**src/rtl/prco_mem_arbiter.sv**
```systemverilog
// Arbitrates one single-port synchronous RAM between instruction fetch and load/store.
// Load/store has fixed priority; a starvation counter forces a fetch grant after STARVE_MAX LS wins.
module prco_mem_arbiter #(
  parameter int AW         = 16,
  parameter int DW         = 16,
  parameter int MEM_LAT    = 2,
  parameter int STARVE_MAX = 4
) (
  input  logic          i_clk,
  input  logic          i_reset_n,
  input  logic          i_en,
  input  logic          i_if_req,
  input  logic [AW-1:0] i_if_addr,
  output logic          q_if_ack,
  output logic [DW-1:0] q_if_rdata,
  input  logic          i_ls_req,
  input  logic          i_ls_we,
  input  logic [AW-1:0] i_ls_addr,
  input  logic [DW-1:0] i_ls_wdata,
  output logic          q_ls_ack,
  output logic [DW-1:0] q_ls_rdata,
  output logic          q_mem_en,
  output logic          q_mem_we,
  output logic [AW-1:0] q_mem_addr,
  output logic [DW-1:0] q_mem_wdata,
  input  logic [DW-1:0] i_mem_rdata,
  output logic          q_stall,
  output logic          q_busy
);

  localparam int WCW = $clog2(MEM_LAT + 1);
  localparam int SCW = $clog2(STARVE_MAX + 1);

  typedef enum logic [1:0] {IDLE, ACCESS, WAIT, ACK} state_t;

  state_t         state, state_nxt;
  logic           grant, grant_ls, last_wait;
  logic           own_ls;
  logic [WCW-1:0] wait_cnt;
  logic [SCW-1:0] starve_cnt;

  always_ff @(posedge i_clk or negedge i_reset_n) begin
    if (!i_reset_n) state <= IDLE;
    else            state <= state_nxt;
  end

  always_comb begin
    state_nxt = state;
    grant     = 1'b0;
    grant_ls  = 1'b0;
    last_wait = (wait_cnt == '0);
    case (state)
      IDLE: begin
        if (i_en && (i_if_req || i_ls_req)) begin
          grant     = 1'b1;
          grant_ls  = i_ls_req && !(i_if_req && starve_cnt == SCW'(STARVE_MAX));
          state_nxt = ACCESS;
        end
      end
      // q_mem_we is high only during ACCESS, so it tells us whether this access is a store
      ACCESS:  state_nxt = q_mem_we ? ACK : WAIT;
      WAIT:    if (last_wait) state_nxt = ACK;
      ACK:     state_nxt = IDLE;
      default: state_nxt = IDLE;
    endcase
  end

  always_ff @(posedge i_clk or negedge i_reset_n) begin
    if (!i_reset_n) begin
      own_ls      <= 1'b0;
      wait_cnt    <= '0;
      starve_cnt  <= '0;
      q_mem_en    <= 1'b0;
      q_mem_we    <= 1'b0;
      q_mem_addr  <= '0;
      q_mem_wdata <= '0;
      q_if_ack    <= 1'b0;
      q_ls_ack    <= 1'b0;
      q_if_rdata  <= '0;
      q_ls_rdata  <= '0;
    end else begin
      q_mem_en <= 1'b0;
      q_mem_we <= 1'b0;
      q_if_ack <= 1'b0;
      q_ls_ack <= 1'b0;
      if (grant) begin
        own_ls     <= grant_ls;
        q_mem_en   <= 1'b1;
        q_mem_we   <= grant_ls & i_ls_we;
        q_mem_addr <= grant_ls ? i_ls_addr : i_if_addr;
        if (grant_ls) q_mem_wdata <= i_ls_wdata;
        if (!grant_ls || !i_if_req)
          starve_cnt <= '0;
        else if (starve_cnt != SCW'(STARVE_MAX))
          starve_cnt <= starve_cnt + 1'b1;
      end
      if (state == ACCESS) begin
        wait_cnt <= WCW'(MEM_LAT - 1);
        if (q_mem_we) begin
          q_ls_ack <= own_ls;
          q_if_ack <= ~own_ls;
        end
      end
      if (state == WAIT) begin
        wait_cnt <= wait_cnt - 1'b1;
        if (last_wait) begin
          if (own_ls) begin
            q_ls_ack   <= 1'b1;
            q_ls_rdata <= i_mem_rdata;
          end else begin
            q_if_ack   <= 1'b1;
            q_if_rdata <= i_mem_rdata;
          end
        end
      end
    end
  end

  assign q_stall = (i_if_req & ~q_if_ack) | (i_ls_req & ~q_ls_ack);
  assign q_busy  = (state != IDLE);

endmodule

```
**config.mk**
```make
export PLATFORM = ihp-sg13g2
export DESIGN_NAME = prco_mem_arbiter
export DESIGN_NICKNAME = d
export VERILOG_FILES = /design/src/rtl/prco_mem_arbiter.sv
export SDC_FILE = /design/constraint.sdc
export NUM_CORES = 1
export LEC_CHECK = 0
export BUFFER_PORTS_ARGS = -buffer_cell sg13g2_buf_2
export CAP_MARGIN = 10
export CORE_MARGIN = 24
export CORE_UTILIZATION = 35
export DETAILED_ROUTE_END_ITERATION = 16
export GPL_ROUTABILITY_DRIVEN = 0
export GPL_TIMING_DRIVEN = 0
export SYNTH_ARGS = -nofsm -noshare
export SYNTH_HDL_FRONTEND = slang
export SYNTH_SLANG_ARGS = --single-unit
```
**constraint.sdc**
```tcl
create_clock -name i_clk -period 1.9 [get_ports i_clk]
set_input_delay 0.19 -clock i_clk [delete_from_list [all_inputs] [get_ports i_clk]]
set_output_delay 0.19 -clock i_clk [all_outputs]
set_load 0.02 [all_outputs]
```
==> Yosys cells after proc, flatten, opt, wreduce, memory -nomap -nowiden <==
Index checks and enable logic that the tools add are counted.
{ "op_classes": {"addsub": 2, "bitwise_logic": 7, "n_mux": 25, "n_eq_ne": 7, "n_reduce_logical": 18} }
{ "ops": {"columns": ["operator", "n"], "rows": [
  ["two-way mux 1 bit", 17],
  ["two-way mux 16 bit", 1],
  ["two-way mux 2 bit", 4],
  ["one-hot mux 2 bit (4 select lines)", 1],
  ["two-way mux 3 bit", 2],
  ["AND reduction 2 bit", 3],
  ["AND reduction 3 bit", 2],
  ["nonzero test 2 bit", 3],
  ["== test 2 bit, second input constant", 2],
  ["logical NOT 2 bit", 2],
  ["inequality test 2 bit, second input constant", 2],
  ["adder 3 x 1 -> 3 bit, second input constant", 1],
  ["AND 1 bit", 3],
  ["== test 3 bit, second input constant", 1],
  ["logical AND 1 bit", 3],
  ["logical NOT 1 bit", 3],
  ["inequality test 3 bit, second input constant", 1],
  ["NOT 1 bit", 3],
  ["== test 2 x 1 -> 1 bit, second input constant", 1],
  ["logical OR 1 bit", 2],
  ["subtractor 2 x 1 -> 2 bit, second input constant", 1],
  ["bitwise OR 1 bit", 1]
]} }
{ "totals": {"out_inout_bits": 70, "regBits": 76, "wordCells": 71, "input_bits": 70} }

==> Longest topological paths before layout <==
{ "logic_depth": {"word_depth": 10, "mapped_depth": 8, "mapped_depth_nobuf": 4} }

==> Worst setup path before layout <==
OpenSTA, ideal clock, no wires.
{ "synth_path": {"path_kind": "reg2reg", "from": "reg state[0]", "to": "reg q_mem_wdata[10]", "path_buffers": 4, "setup_slack_ns": 0.745, "t_arrival_ns": 1.033, "required_time_ns": 1.778, "stages_incl_launch_ff": 9, "cell_sequence": "dfrbpq_1 > buf_16 > or2_1 > or2_1 > buf_4 > nor2_2 > buf_8 > buf_16 > mux2_1"} }
{ "synth_via": {"elab_chain_cells": 3} }
{ "synth_rtl": {"columns": ["element", "line_no", "source"], "rows": [
  ["start, declared", "36", "state_t state, state_nxt;"],
  ["start signal, assigned", "44", "else state <= state_nxt;"],
  ["logical NOT 2 bit (*)", "52", "case (state)"],
  ["two-way mux 1 bit", "52", null],
  ["AND reduction 2 bit (no source line) (*)", null, null],
  ["end signal, assigned", "91", "if (grant_ls) q_mem_wdata <= i_ls_wdata;"],
  ["end, declared", "25", "output logic [DW-1:0] q_mem_wdata,"]
]} }
Every way passes the cells marked *; elsewhere a longest branch is shown, timed or not.
A chain may end at the register's enable or synchronous reset.

==> Worst setup path in the final report <==
{ "layout_path": {"from": "reg starve_cnt[0]", "to": "reg q_mem_wdata[13]"} }
{ "layout_via": {"elab_chain_cells": 7} }
{ "layout_rtl": {"columns": ["element", "line_no", "source"], "rows": [
  ["start, declared", "40", "logic [SCW-1:0] starve_cnt;"],
  ["start signal, assigned", "95", "starve_cnt <= starve_cnt + 1'b1;"],
  ["== test 3 bit", "56", "grant_ls = i_ls_req && !(i_if_req && starve_cnt == SCW'(STARVE_MAX));"],
  ["logical AND 1 bit", "56", null],
  ["logical NOT 1 bit", "56", null],
  ["logical AND 1 bit", "56", null],
  ["two-way mux 1 bit", "54", "if (i_en && (i_if_req || i_ls_req)) begin"],
  ["two-way mux 1 bit", "52", null],
  ["AND reduction 2 bit (no source line)", null, null]
]} }
Every way passes these cells.

==> metrics.cfg <==
[outcome]
run_status=finished with violations
failed_checks=max-fanout violations

[floorplanning]
floorplan.die.width_um=178
floorplan.io_pins=140
n_tap_cell=0
fp.dieArea_mm2=0.0316
design.core.area_mm2=0.0162
dieHeight_um=178
start_util=0.365
placementRows=33

[power]
power.ir.vdd_worst_v=0.00507
powerDensity_mw_per_mm2=848
p_leak_nw=580

[global_routing]
grt_usage=0.0576
antenna_found_initial=0
total_grt_overflow=0
number_of_global_route_vias_before_repair=2453
grt_pass1_wl_um=19300
grt_max_degree=17

[clock_network]
ctsLongestPathBuffers=2
htree_num_levels=4
numClockSinks=76
cts_tree=done
clk_latency_ns=0.33
clk_root_buffer_cell=sg13g2_buf_4
cts_buffers=17
clk_pin_slew_worst_paths_ns=0.03

[layout]
layoutNonFillerInstCount=396
post_route_cells_drive_above_1_share=0.437
layout.cells.most_common_list=140 x sg13g2_buf_2, 81 x sg13g2_mux2_1, 76 x sg13g2_dfrbpq_1
mostFrequentLayoutCell=sg13g2_buf_2
antenna_cells_inserted=0
area_growth_syn_to_layout_pct=31.3
design.final.nets=464
filler_cell_count=947
postLayoutCellArea_mm2=0.00775

[synthesis]
post_synth_and_or_nand_nor_area_fraction=0.0391
synth_cells=214
yosys_warnings=1
mappedNetlistArea_mm2=0.00590
synthesized_net_count=284
yosysSeqAreaShare=0.631
synth_compound_area_frac=0.0243
post_synth.cell_area_avg_um2=27.6
muxShareOfSynthArea=0.249
yosysUniqueCellTypes=25
xor_xnor_share_of_the_synthesized_area=0.00492
ys_seq_elements=76
synth_comb_area_leader=multiplexers

[sta]
layout_min_cycle_time_ns=1.68
clock-skew-final_ns=0.00399
fin_tns_setup_ns=0
period_utilization_post_route=0.886
rsz0062_at_grt=false
finalSetupViolations=0
max_freq_mhz=594
worst_case_headroom_to_the_max_slew_limit=0.897
hold_viol_final=0
worst-slew-pin-transition_ns=0.259
maxSlewViolCount=0
number_of_max_fanout_violations_in_the_final_report=1

[placement]
post-place-cells=374
detailed_place_hpwl_um=11000
dpl-instance-area_mm2=0.00731
port_buffers=139

[routing]
dr.pass1.iters=4
detailroute.via_count=2152
postRouteAntennaNets=0
routed_wire_length_per_instance_um=33.8
drt-vias-per-instance=5.43
postRouteWirelength_um=13400
drtIter0Drc=59
post-route-drc-count=0

[worst_hold_path]
min-delay-start=i_ls_wdata[14]
min_path_type=input port to register

[critical_path]
crit_path_max_fanout=8
cp_cell_instances=or2_1, o21ai_1, buf_8, buf_1, nor2_2, buf_8, buf_2, buf_16, buf_1, mux2_1
worstPathBufferInverterCount=6
critical_path.max_stage_delay_ns=0.24
crit_path_end_kind=register
critical_path.startpoint_type=register
critPathArrivalTime_ns=1.89
timing.setup.critical_path_class=register to register
worst_path_max_delay_cell=sg13g2_dfrbpq_1
cp.required_ns=2.11
critPathTopFamily=buffers and inverters
critical_path.reg2reg.startpoint=starve_cnt[0]$_DFFE_PN0P_
crit_start=starve_cnt[0]$_DFFE_PN0P_

[flow_run]
max_capacitance_violation_count=0

[state kept, by name (all words and copies together), names as in the netlist]
name	count
q_if_ack	1
q_mem_we	1
q_mem_wdata	16
q_ls_rdata	16
q_ls_ack	1
state	2
wait_cnt	2
q_if_rdata	16
q_mem_addr	16
own_ls	1
starve_cnt	3
q_mem_en	1
[metrics by stage]
stage	setup WS [ns]	power (mW)	hold slack, ns	utilization
after CTS	0.0705	6.67	0.0345	0.479
final	0.216	6.57	0.0507	0.479
after detailed placement	0.0608	5.58	0.309	0.452
after global routing	0.0798	6.90	0.0181	0.479
after floorplan	0.745	4.71	0.277	-
after global placement	0.516	5.53	0.306	0.443
[area by class of cell]
cell class / count / area (µm²) / share of cell area
clock buffer: 17 / 392 / 0.0506
clock inverter: 4 / 21.8 / 0.00281
buffer: 10 / 261 / 0.0337
inverter: 6 / 43.5 / 0.00562
multi-input combinational: 122 / 1870 / 0.242
sequential: 76 / 3720 / 0.481
timing repair buffer: 161 / 1430 / 0.185
[synth_stat cells]
library cell     count  area share
sg13g2_nor2_2        1      0.0018
sg13g2_nand3_1       1      0.0015
sg13g2_nor2_1        3      0.0037
sg13g2_inv_1         4      0.0037
sg13g2_nand4_1       1      0.0018
sg13g2_nand2b_1      1      0.0015
sg13g2_nor3_1        4      0.0062
sg13g2_dfrbpq_1     76        0.63
sg13g2_and2_1        1      0.0015
sg13g2_xor2_1        2      0.0049
sg13g2_buf_8         6       0.024
sg13g2_o21ai_1      11       0.017
sg13g2_buf_4         2      0.0049
sg13g2_nand2_2       1      0.0018
sg13g2_a21o_1        2      0.0043
sg13g2_a21oi_1       2      0.0031
sg13g2_or2_1         4      0.0062
sg13g2_mux2_1       81        0.25
sg13g2_nand2_1       3      0.0037
sg13g2_inv_4         2      0.0037
sg13g2_nor2b_2       1      0.0022
sg13g2_nor2b_1       1      0.0015
sg13g2_buf_16        2       0.015
sg13g2_nor4_2        1      0.0037
sg13g2_nor4_1        1      0.0018
[where the power goes]
group,internal (mW),total (mW),switching [mW]
Clock,0.640,1.06,0.419
Combinational,1.05,2.02,0.972
Sequential,3.22,3.49,0.265
[worst paths after layout]
check	end	slack [ns]	depth (start not counted)
max	q_mem_wdata[13]$_DFFE_PN0P_	0.22	10
min	q_mem_wdata[14]$_DFFE_PN0P_	0.05	2
max reg2reg	q_mem_wdata[13]$_DFFE_PN0P_	0.22	10
min reg2reg	q_if_rdata[11]$_DFFE_PN0P_	0.31	1
max in group asynchronous	q_ls_rdata[8]$_DFFE_PN0P_	1.15	4
min in group asynchronous	q_mem_wdata[3]$_DFFE_PN0P_	0.19	2
[repair_timing]
action                     in CTS  in global routing
setup buffers                   0                  0
setup endpoints to repair       0                  7
hold buffers                    1                  0
resized for setup               0                  1
hold endpoints to repair        1                  0
[routing by layer]
layer / vias to the layer above / GRT usage / wire, µm
Metal1: 1179 / - / -
Metal2: 965 / 0.145 / 7530
Metal3: 8 / 0.0909 / 5840
Metal4: 0 / 0 / 22
Metal5: - / 0 / 0
[cell families after synthesis]
kind of cell           count (synthesis)
multiplexers                          81
flip-flops                            76
AND/OR/NAND/NOR                       24
buffers and inverters                 16
AO/OA/AOI/OAI                         15
XOR/XNOR                               2
No activity file was read; power rests on OpenSTA's default activity.
